## src/rtl/pwm_pkg.sv

```systemverilog
`default_nettype none
// ============================================================================
// Module      : pwm_pkg
// Description : Duty-code type, named duty codes and the high-time helper
//               shared by the PWM generator files.
// Revision    : 1.0 - initial release
// ============================================================================
package pwm_pkg;

   typedef logic [1:0] duty_code_t;

   localparam duty_code_t DUTY_0   = 2'd0;
   localparam duty_code_t DUTY_33  = 2'd1;
   localparam duty_code_t DUTY_67  = 2'd2;
   localparam duty_code_t DUTY_100 = 2'd3;

   // Number of high cycles per period for a duty code (integer truncation).
   function automatic int high_cycles(input duty_code_t code, input int period);
      int h;
      case (code)
         DUTY_0:  h = 0;
         DUTY_33: h = period / 3;
         DUTY_67: h = (2 * period) / 3;
         default: h = period;
      endcase
      return h;
   endfunction

endpackage
`default_nettype wire

```

## src/rtl/pwm_period_counter.sv

```systemverilog
`default_nettype none
// ============================================================================
// Module      : pwm_period_counter
// Description : Free-running period counter, 0..PERIOD-1, with a strobe
//               marking the final cycle of each period.
// Revision    : 1.0 - initial release
// ============================================================================
module pwm_period_counter #(
   parameter  int PERIOD = 12,
   localparam int CNT_W  = $clog2(PERIOD)
) (
   input  logic             clk,
   input  logic             reset,
   output logic [CNT_W-1:0] o_cnt,
   output logic             o_last_cycle
);

   logic [CNT_W-1:0] r_cnt;

   assign o_cnt        = r_cnt;
   assign o_last_cycle = (r_cnt == CNT_W'(PERIOD - 1));

   always_ff @(posedge clk) begin
      if (reset) begin
         r_cnt <= '0;
      end else if (o_last_cycle) begin
         r_cnt <= '0;
      end else begin
         r_cnt <= r_cnt + CNT_W'(1);
      end
   end

endmodule
`default_nettype wire

```

## src/rtl/pwm_generator.sv

```systemverilog
`default_nettype none
// ============================================================================
// Module      : pwm_generator
// Description : Fixed-period registered PWM; the 2-bit duty code is latched
//               only at period boundaries so pulses are never truncated.
// Revision    : 1.0 - initial release
// ============================================================================
module pwm_generator
   import pwm_pkg::*;
#(
   parameter int PERIOD = 12
) (
   input  logic       clk,
   input  logic       reset,
   input  duty_code_t duty_cycle,
   output logic       pwm_out
);

   localparam int CNT_W = $clog2(PERIOD);

   logic [CNT_W-1:0] w_cnt;
   logic [CNT_W-1:0] w_cnt_next;
   logic             w_last_cycle;
   duty_code_t       r_duty_q;
   duty_code_t       w_duty_next;
   logic [CNT_W:0]   w_high;
   logic             w_pwm_next;

   pwm_period_counter #(
      .PERIOD       (PERIOD)
   ) u_period_counter (
      .clk          (clk),
      .reset        (reset),
      .o_cnt        (w_cnt),
      .o_last_cycle (w_last_cycle)
   );

   // Compare on next-state values so the flopped output lines up with cnt
   // without adding a cycle of latency. The extra bit in w_high holds PERIOD.
   always_comb begin
      w_cnt_next  = w_last_cycle ? '0 : w_cnt + CNT_W'(1);
      w_duty_next = w_last_cycle ? duty_cycle : r_duty_q;
      w_high      = (CNT_W + 1)'(high_cycles(w_duty_next, PERIOD));
      w_pwm_next  = ({1'b0, w_cnt_next} < w_high);
   end

   always_ff @(posedge clk) begin
      if (reset) begin
         r_duty_q <= DUTY_0;
         pwm_out  <= 1'b0;
      end else begin
         r_duty_q <= w_duty_next;
         pwm_out  <= w_pwm_next;
      end
   end

endmodule
`default_nettype wire

```

## config.mk

```make
export PLATFORM = ihp-sg13g2
export DESIGN_NAME = pwm_generator
export DESIGN_NICKNAME = d
export VERILOG_FILES = /design/src/rtl/pwm_pkg.sv /design/src/rtl/pwm_period_counter.sv /design/src/rtl/pwm_generator.sv
export SDC_FILE = /design/constraint.sdc
export NUM_CORES = 1
export LEC_CHECK = 0
export BUFFER_PORTS_ARGS = -buffer_cell sg13g2_buf_2
export CELL_PAD_IN_SITES_DETAIL_PLACEMENT = 1
export CELL_PAD_IN_SITES_GLOBAL_PLACEMENT = 1
export CORE_AREA = 20 20 83 86
export DETAILED_ROUTE_END_ITERATION = 12
export DIE_AREA = 0 0 103 106
export HOLD_SLACK_MARGIN = 0.03
export PLACE_DENSITY = 0.37
export SETUP_SLACK_MARGIN = 0.5
export SLEW_MARGIN = 15
export SYNTH_ARGS = -nofsm -noshare
export SYNTH_HDL_FRONTEND = slang
export SYNTH_SLANG_ARGS = --single-unit
```

## constraint.sdc

```tcl
create_clock -name clk -period 1.8 [get_ports clk]
set_input_delay 0 -clock clk [delete_from_list [all_inputs] [get_ports clk]]
set_output_delay 0 -clock clk [all_outputs]
set_load 0.02 [all_outputs]
```

Word level (Yosys, flattened, before mapping). Cells that the tools add are included.

Register bits after elaboration: 7. Output and inout port bits: 1. Input port bits: 4.

Add/subtract/negate cells: 1. Reduce and logical (&&, ||, !) cells: 1. Equality and inequality tests: 3. Multiplexer cells: 3. Order comparisons: 1.

Operators with widths (number): $pmux W4 S3 (1); $lt A4 B5 Y1 (1); $add A4 B1 Y4 const B (1); $eq A4 B4 Y1 const B (1); $mux W4 (1); $eq A2 B1 Y1 const B (1); $eq A2 B2 Y1 const B (1); $logic_not A2 Y1 (1); $mux W2 (1).

Longest topological paths before layout. Gate-level depths: netlist of the first run.

Depth in word-level cells: 5. Depth in mapped cells: 5. Gate-level depth less buffers: 5.

By module. A second synthesis of the first run with hierarchy kept.

Cell total of the unflattened synthesis: 35. Area total of the unflattened synthesis: 620.5 um2.

By module, submodules not included: pwm_period_counter (seq. area each 196.0 um2, instances 1, area an instance 319.3 um2, cells an instance 17); pwm_generator (seq. area each 147.0 um2, instances 1, area an instance 301.2 um2, cells an instance 18).

Worst setup path after synthesis of the first run. No wires, ideal clock.

Kind: register to register. From: register u_period_counter.r_cnt[0] (netlist: u_period_counter.o_cnt[0]). To: register pwm_out. Arrival time: 699 ps. Setup slack: 978 ps. Stages on the path, launching flop included: 6. Path buffers: 0. Library setup time: 123 ps. Clock period less this slack: 822 ps. Cells stage by stage: dfrbpq_1 nand2_2 nor3_2 mux2_1 nand4_1 a21oi_1.

Word-level cells in the longest chain between the ends: 5. Elaborated cells on any way between the ends: 9.

Ends and longest elaborated chain: start, declared (RTL line pwm_period_counter.sv:18) `logic [CNT_W-1:0] r_cnt;`; start signal, assigned (RTL line pwm_period_counter.sv:29) `r_cnt <= r_cnt + CNT_W'(1);`; $eq A4 B4 Y1 (RTL line pwm_period_counter.sv:21) `assign o_last_cycle = (r_cnt == CNT_W'(PERIOD - 1));`; $mux W2 (RTL line pwm_generator.sv:42) `w_duty_next = w_last_cycle ? duty_cycle : r_duty_q;`; $eq A2 B2 Y1, or another cell as far along (RTL line pwm_pkg.sv:20) `case (code)`; $pmux W4 S3 (RTL line pwm_pkg.sv:20); $lt A4 B5 Y1 * (RTL line pwm_generator.sv:44) `w_pwm_next = ({1'b0, w_cnt_next} < w_high);`; end signal, assigned (RTL line pwm_generator.sv:53) `pwm_out <= w_pwm_next;`; end, declared (RTL line pwm_generator.sv:16) `output logic pwm_out`.

Mark *: on every way between the ends. The rest lies on a longest branch, timed or not. A chain may end at the register's enable or synchronous reset.

Worst setup path after layout of the first run. Same ends and word-level chain as after synthesis.

==> run_results.csv, run 1 <==
group,metric,value,unit
timing,fin_crit_sh,51.4,%
worst_setup_path,path_max_fanout,8,
grt,grt_pass1_vias,308,
detailed_routing,totalWireLength,1060,um
yosys,synthTopCellsByArea,"dfrbpq_1, a21oi_1, nand2_1",
yosys,yosysUniqueCellTypes,18,
timing,layout_min_cycle_time,0.926,ns
detailed_routing,wl_metal2,554,um
floorplanning,taps,0,
placed_design,dpl.hpwl,787,um
layout,syn2layout_area_growth,23.3,%
worst_setup_path,required,1.83,ns
yosys,yosysTopAreaCell,"dfrbpq_1",
floorplanning,die-height,106,um
cts,numCtsBuffers,3,
timing,worst_pin_slew,0.152,ns
floorplanning,io_pins,5,
detailed_routing,postRouteAntennaNets,0,
cts,cts_max_level,1,
timing,drv_fanout,0,
yosys,ys.flop_type,"dfrbpq_1",
job,cap_violations,0,
cts,cts_sinks,7,
cts,postCtsResizedCells,0,
detailed_routing,drt-vias-per-instance,5.09,
power,p_leak,0.183,uW
cts,cts_setup_buffers,0,
worst_setup_path,start_kind,"flip-flop",
yosys,postSynthCellCount,37,
layout,nFillCells,294,
worst_hold_path,hold_start,"duty_cycle[1]",
yosys,synth_top_cells_by_count,"dfrbpq_1, nand2_1, a21oi_1, nor2_1, o21ai_1",
timing,finClkSkew,0.00461,ns
timing,whs,0.132,ns
cts,cts_buffer_depth,2,
detailed_routing,wl_metal4,0,um
power,irDropWorstVdd,2.29,mV
placed_design,port_buffers,4,
cts,clk_pin_slew_worst_paths,0.05,ns
grt,grt_pass1_wl,1810,um
yosys,avgSynthCellArea,16.9,sq um
timing,fin_setup_tns,0,ns
layout,antenna_cells,0,
power,p_total,308,uW
timing,slew_headroom,93.9,%
grt,antenna_found_initial,0,
worst_setup_path,r2r-start,"u_period_counter.o_cnt[0]",
placed_design,gp_congestion,0.468,
detailed_routing,vias,270,
grt,grt_max_degree,9,
yosys,yosysWarningCount,1,
worst_setup_path,worstSetupPathType,"reg -> reg",
detailed_routing,wl_per_cell,19.9,um
layout,register_area,343,sq um
timing,fmax,1080,MHz
cts,cts_tree,"built",
detailed_routing,drtPass1Iterations,2,
yosys,ys_seq_elements,7,
layout,nets,58,
timing,hold_viol_final,0,
worst_setup_path,critPathArrivalTime,0.95,ns
floorplanning,die_area,10900,sq um
floorplanning,die_w,103,um
timing,report.final.slew_viol_count,0,
power,power_density,400,nW/um^2
detailed_routing,metal3_length,500,um
worst_setup_path,startpoint,"u_period_counter.o_cnt[0]",
grt,grt_use_total,1.66,%
yosys,yosysMostFrequentCell,"dfrbpq_1",
yosys,ys_seq_area_share,54.9,%
layout,multi_input_area,269,sq um
grt,gr-total-overflow,0,
yosys,netlist_area,624,sq um
timing,setup_violations,0,
cts,clk_latency,0.15,ns
yosys,synth.top_cell.area_share,54.9,%
status,run_status,"finished clean",
detailed_routing,drc,0,
timing,rsz0062_at_grt,"false",
floorplanning,rows,16,
detailed_routing,drt-initial-drc-count,21,
floorplanning,core,3770,sq um
worst_setup_path,crit_path_end_kind,"flip-flop",
cts,cts-root-buf,"buf_2",
layout,final_layout_size_suffix_gt1_share,17.0,%
worst_hold_path,min_path_type,"in -> reg",
floorplanning,initial_utilization,16.5,%
report_power, final:
part	internal, uW	switching, uW
Sequential	217	4.41
Clock	34.6	36.3
Combinational	7.52	8.23
Total	259	49.0
flip-flops by register name (all words and copies together), names as in the netlist:
signal and flops:
r_duty_q 2, u_period_counter.o_cnt 4, pwm_out 1
repair_timing:
action | CTS | global route
hold buffers | 2 | 0
hold endpoints to repair | 2 | 0
setup endpoints to repair | 0 | 0
final cells by class:
class	count	area share, %
inverter	1	0.708
sequential	7	44.6
timing repair buffer	6	8.96
tie	7	6.60
multi-input combinational	28	34.9
clock inverter	1	0.708
clock buffer	3	3.54
final timing paths:
path	end	slack, ns	depth (start not counted)
max	pwm_out	0.87	5
min	r_duty_q[1]	0.13	3
max reg2reg	pwm_out	0.87	5
min reg2reg	u_period_counter.o_cnt[0]	0.32	1
critical path, stage by stage, from the launching register on:
cell and delay (ns):
dfrbpq_1 0.23, nand2_2 0.14, nor3_2 0.13, mux2_1 0.14, nand4_1 0.09, a21oi_1 0.07
logic make-up after synthesis:
group	count (synthesis)	synth area share, %
AND/OR/NAND/NOR	19	27.6
buffers and inverters	1	0.872
XOR/XNOR	1	2.33
flip-flops	7	54.9
AO/OA/AOI/OAI	7	10.2
multiplexers	1	2.91
other	1	1.16
routing by layer:
| metal | vias up | GRT usage (%) | part of all wire, % |
|---|---|---|---|
| Metal1 | 158 | - | - |
| Metal2 | 112 | 3.82 | 53 |
| Metal3 | 0 | 2.93 | 47 |
| Metal4 | 0 | 0 | 0 |
| Metal5 | - | 0 | 0 |
layout by cell type, fill, tap and decap left out, drive strengths merged, types with 2 or more instances in the layout:
master,Yosys,final
dfrbpq,7,7
nor2,4,4
a21oi,4,4
nand2,6,6
dlygate4sd3,0,2
tiehi,1,7
o21ai,3,3
buf,0,7
inv,1,2
nor3,2,2
nand4,2,2
per-stage QoR:
stage / util (%) / area, sq um / worst slack [ns] / std cells
floorplan: - / 668 / 0.978 / 43
global placement: 18.7 / 704 / 0.871 / 47
detailed placement: 18.7 / 704 / 0.870 / 47
CTS: 20.4 / 769 / 0.839 / 53
global route: 20.4 / 769 / 0.766 / 53
finish: 20.4 / 769 / 0.874 / 53
(Power assumes the default switching activity.)
==> inputs of run 2 (changes only) <==
- ABC_AREA: not set -> 1
- PLACE_DENSITY: 0.37 -> 0.38
- clock period: 1.8 -> 0.9 ns (I/O delays scaled with it)
==> run_results.csv, run 2 <==
group,metric,value,unit
status,run_status,"finished clean",
timing,fmax,1230,MHz
yosys,avgSynthCellArea,15.0,sq um
detailed_routing,wl_per_cell,17.9,um
yosys,yosysWarningCount,1,
timing,report.final.slew_viol_count,0,
yosys,ys.flop_type,"dfrbpq_1",
grt,grt_max_degree,8,
floorplanning,die-height,106,um
cts,clk_pin_slew_worst_paths,0.05,ns
layout,largest_reg_flops,4,
grt,grt_pass1_wl,1790,um
worst_setup_path,path_max_fanout,5,
cts,cts-root-buf,"buf_2",
cts,numCtsBuffers,3,
grt,gr-total-overflow,0,
placed_design,dpl.hpwl,829,um
worst_setup_path,cp_slowest_cell,"dfrbpq_2",
layout,final_layout_size_suffix_gt1_share,37.1,%
worst_setup_path,crit_path_end_kind,"flip-flop",
grt,grt_pass1_vias,307,
yosys,synthTopCellsByArea,"dfrbpq_1, nor2_1, nand2_2",
worst_setup_path,required,0.94,ns
timing,hold_viol_final,0,
timing,setup_violations,0,
worst_setup_path,cp_num_buf_inv,0,
timing,worst_pin_slew,0.131,ns
grt,antenna_found_initial,0,
detailed_routing,drtPass1Iterations,2,
detailed_routing,drt-vias-per-instance,4.21,
placed_design,port_buffers,4,
worst_setup_path,worstSetupPathType,"reg -> reg",
timing,finClkSkew,0.00267,ns
floorplanning,die_area,10900,sq um
cts,cts_sinks,7,
yosys,synth_top_cells_by_count,"nor2_1, dfrbpq_1, nand2_1, nand2_2, nand2b_1",
placed_design,gp_congestion,0.469,
cts,cts_buffer_depth,2,
placed_design,place_area,713,sq um
power,p_leak,0.180,uW
power,irDropWorstVdd,2.39,mV
yosys,yosysUniqueCellTypes,13,
timing,drv_fanout,0,
timing,fin_setup_tns,0,ns
detailed_routing,drt-initial-drc-count,15,
detailed_routing,totalWireLength,1110,um
yosys,postSynthCellCount,42,
layout,nFillCells,298,
floorplanning,core,3770,sq um
detailed_routing,vias,261,
detailed_routing,wl_metal2,708,um
worst_hold_path,min_path_type,"in -> reg",
timing,fin_crit_sh,90.4,%
cts,cts_tree,"built",
worst_setup_path,crit_family,"simple AND/OR/NAND/NOR gates",
worst_setup_path,start_kind,"flip-flop",
cts,cts_max_level,1,
cts,clk_latency,0.16,ns
floorplanning,taps,0,
timing,rsz0062_at_grt,"true",
yosys,yosysTopAreaCell,"dfrbpq_1",
floorplanning,io_pins,5,
grt,grt_use_total,1.65,%
worst_setup_path,slowest_delay,0.20,ns
layout,syn2layout_area_growth,31.9,%
timing,slew_headroom,94.8,%
timing,whs,0.0231,ns
yosys,ys_seq_area_share,54.3,%
layout,nets,67,
layout,fin_area,833,sq um
detailed_routing,postRouteAntennaNets,0,
layout,antenna_cells,0,
detailed_routing,drc,0,
yosys,synth.top_cell.area_share,54.3,%
worst_setup_path,rrSetupSlack,0.09,ns
floorplanning,rows,16,
power,p_total,640,uW
detailed_routing,wl_metal4,0,um
yosys,ys_seq_elements,7,
floorplanning,initial_utilization,16.7,%
yosys,yosysMostFrequentCell,"nor2_1",
worst_setup_path,crit_top_cell,"nor2_2",
detailed_routing,metal3_length,403,um
job,cap_violations,0,
worst_setup_path,crit_chain,"nand2_2 > o21ai_1 > nor2b_1 > nor2_2 > nor2_2",
yosys,netlist_area,631,sq um
power,power_density,768,nW/um^2
layout,final_cell_mix,"nor2_1, tiehi, buf_2, buf_1",
timing,layout_min_cycle_time,0.814,ns
worst_setup_path,critPathArrivalTime,0.86,ns
floorplanning,die_w,103,um
==> run 2: where the power goes <==
group | internal [uW] | total (uW) | switching [uW]
registers | 436 | 441 | 4.68
clock network | 69.4 | 153 | 83.6
logic | 20.5 | 46.2 | 25.6
total | 526 | 640 | 114
==> run 2: layout make-up <==
| cell class | count | area [sq um] | area share [%] |
|---|---|---|---|
| Clock buffer | 3 | 27.2 | 3.27 |
| Timing Repair Buffer | 10 | 94.3 | 11.3 |
| Inverter | 5 | 30.8 | 3.70 |
| Multi-Input combinational cell | 29 | 276 | 33.1 |
| Tie cell | 7 | 50.8 | 6.10 |
| Clock inverter | 1 | 5.44 | 0.654 |
| Sequential cell | 7 | 348 | 41.8 |
==> run 2: cell families after synthesis <==
group,share of synthesized area [%]
other cells,1.15
flops,54.3
buf+inv,4.89
compound gates,1.44
simple gates,35.9
xor+xnor,2.30
==> run 2: what timing repair did <==
item | in CTS | in global routing
endpoints found under the hold margin | 3 | 3
setup endpoints to repair | 7 | 8
pin swaps | 4 | 6
setup buffers | 6 | 0
cloned | 0 | 0
resized for setup | 5 | 4
==> run 2: layer usage <==
layer | GRT usage (%) | part of all wire (%) | up-vias
Metal3 | 2.21 | 36 | 0
Metal5 | 0 | 0 | -
Metal1 | - | - | 162
Metal4 | 0 | 0 | 0
Metal2 | 4.78 | 64 | 99
==> run 2: stage by stage <==
step                      std cells  setup WS, ns  utilization, %
after floorplan                  48         0.193               -
after global placement           52        0.0721            18.9
after detailed placement         52        0.0616            18.9
after CTS                        62        0.0746            21.4
after global routing             62        0.0186            22.1
final                            62        0.0860            22.1
==> run 2: worst paths after layout <==
| kind | depth (start not counted) | end | start |
|---|---|---|---|
| min reg2reg | 2 | u_period_counter.o_cnt[0] | u_period_counter.o_cnt[0] |
| max reg2reg | 5 | pwm_out | u_period_counter.o_cnt[1] |
| max | 5 | pwm_out | u_period_counter.o_cnt[1] |
| min | 2 | u_period_counter.o_cnt[0] | reset |
==> inputs of run 3 (changes only) <==
- ABC_AREA: 1 -> not set
- PLACE_DENSITY: 0.38 -> 0.37
==> run_results.csv, run 3 (synthesized netlist as in run 1, its figures left out) <==
group,metric,value,unit
cts,cts_buffer_depth,2,
floorplanning,die_area,10900,sq um
worst_setup_path,critPathArrivalTime,0.85,ns
cts,cts_sinks,7,
floorplanning,die-height,106,um
worst_setup_path,r2r-start,"u_period_counter.o_cnt[0]",
status,run_status,"finished clean",
worst_setup_path,required,0.93,ns
power,p_leak,0.178,uW
timing,layout_min_cycle_time,0.817,ns
layout,register_area,347,sq um
layout,finalNonFillerCells,59,
layout,fin_area,860,sq um
layout,nets,64,
detailed_routing,vias,297,
grt,grt_max_degree,8,
job,cap_violations,0,
cts,cts_max_level,1,
placed_design,place_area,729,sq um
detailed_routing,drt-vias-per-instance,5.03,
layout,final_common_cell,"buf_2",
timing,hold_viol_final,0,
worst_hold_path,min_path_type,"in -> reg",
floorplanning,taps,0,
cts,numCtsBuffers,3,
detailed_routing,wl_metal2,590,um
timing,drv_fanout,0,
timing,rsz0062_at_grt,"true",
detailed_routing,drtPass1Iterations,2,
timing,worst_pin_slew,0.111,ns
detailed_routing,drc,0,
timing,finClkSkew,0.00209,ns
layout,syn2layout_area_growth,37.8,%
worst_hold_path,holdPathEnd,"u_period_counter.o_cnt[0]",
floorplanning,initial_utilization,16.5,%
grt,grt_pass1_vias,328,
timing,fin_setup_tns,0,ns
worst_setup_path,start_kind,"flip-flop",
cts,clk_pin_slew_worst_paths,0.05,ns
placed_design,port_buffers,4,
grt,gr-total-overflow,0,
timing,fin_crit_sh,90.8,%
cts,clk_latency,0.15,ns
detailed_routing,metal3_length,570,um
worst_setup_path,crit_path_end_kind,"flip-flop",
worst_setup_path,r2r_cells,6,
floorplanning,core,3770,sq um
detailed_routing,wl_per_cell,19.7,um
layout,largest_reg_flops,4,
layout,final_cell_mix,"buf_2, tiehi, dfrbpq_1",
cts,cts_tree,"built",
worst_setup_path,worstSetupPathType,"reg -> reg",
detailed_routing,totalWireLength,1160,um
layout,nFillCells,293,
detailed_routing,drt-initial-drc-count,13,
timing,slew_headroom,95.6,%
power,power_density,739,nW/um^2
worst_setup_path,rrSetupSlack,0.08,ns
timing,fmax,1220,MHz
grt,grt_pass1_wl,1880,um
layout,multi_input_area,287,sq um
detailed_routing,postRouteAntennaNets,0,
detailed_routing,wl_metal4,0,um
layout,antenna_cells,0,
floorplanning,rows,16,
layout,final_layout_size_suffix_gt1_share,33.9,%
timing,setup_violations,0,
worst_setup_path,r2r_end,"pwm_out",
timing,report.final.slew_viol_count,0,
grt,antenna_found_initial,0,
worst_hold_path,min_path_cells,2,
worst_setup_path,path_max_fanout,3,
placed_design,gp_congestion,0.468,
placed_design,dp_cells,50,
worst_hold_path,hold_start,"reset",
power,irDropWorstVdd,3.44,mV
floorplanning,io_pins,5,
grt,grt_use_total,1.70,%
cts,cts-root-buf,"buf_2",
floorplanning,die_w,103,um
-- run 3: cell type report --
type	count	share of cell area [%]
Sequential cell	7	40.3
Multi-Input combinational cell	28	33.3
Tie cell	7	5.91
Timing Repair Buffer	12	16.0
Clock buffer	3	3.16
Clock inverter	1	0.633
Inverter	1	0.633
-- run 3: worst max path at each step --
stage               to  depth (start not counted)  slack [ns]                 startpoint
2_1_floorplan  pwm_out                          5        0.09  u_period_counter.o_cnt[0]
3_3_place_gp   pwm_out                          5        0.06  u_period_counter.o_cnt[1]
3_5_place_dp   pwm_out                          5        0.04  u_period_counter.o_cnt[1]
4_1_cts        pwm_out                          5        0.08  u_period_counter.o_cnt[1]
5_1_grt        pwm_out                          5      -0.007  u_period_counter.o_cnt[1]
6_report       pwm_out                          6        0.08  u_period_counter.o_cnt[0]
-- run 3: stage by stage --
stage | utilization [%] | worst slack, ns | hold slack, ns | power [uW]
after floorplan | - | 0.0877 | 0.0527 | 464
after global placement | 19.3 | 0.0579 | 0.192 | 480
after detailed placement | 19.3 | 0.0421 | 0.194 | 479
after CTS | 21.3 | 0.0807 | 0.0294 | 629
after global routing | 22.8 | -0.00708 | 0.0285 | 661
final | 22.8 | 0.0826 | 0.0233 | 635
-- run 3: where the power goes --
part / internal [uW] / total, uW / switching [uW]
combinational: 24.1 / 49.3 / 25.2
clock: 69.3 / 146 / 77.0
sequential: 435 / 440 / 4.20
-- run 3: critical path: stages, from the launching register on --
cell and delay, ns:
dfrbpq_2 0.20, buf_1 0.09, buf_8 0.08, nand4_1 0.11, o21ai_1 0.07, o21ai_1 0.08, a21oi_1 0.08
-- run 3: routing by layer --
| metal | share of wire, % | vias up | GRT usage [%] |
|---|---|---|---|
| Metal1 | - | 168 | - |
| Metal2 | 51 | 129 | 3.68 |
| Metal3 | 49 | 0 | 3.16 |
| Metal4 | 0 | 0 | 0 |
| Metal5 | 0 | - | 0 |
-- run 3: what timing repair did --
action	CTS	global route
gates resized for setup	5	7
setup buffers	3	2
pin swaps	3	1
setup endpoints to repair	7	8
endpoints found under the hold margin	1	1
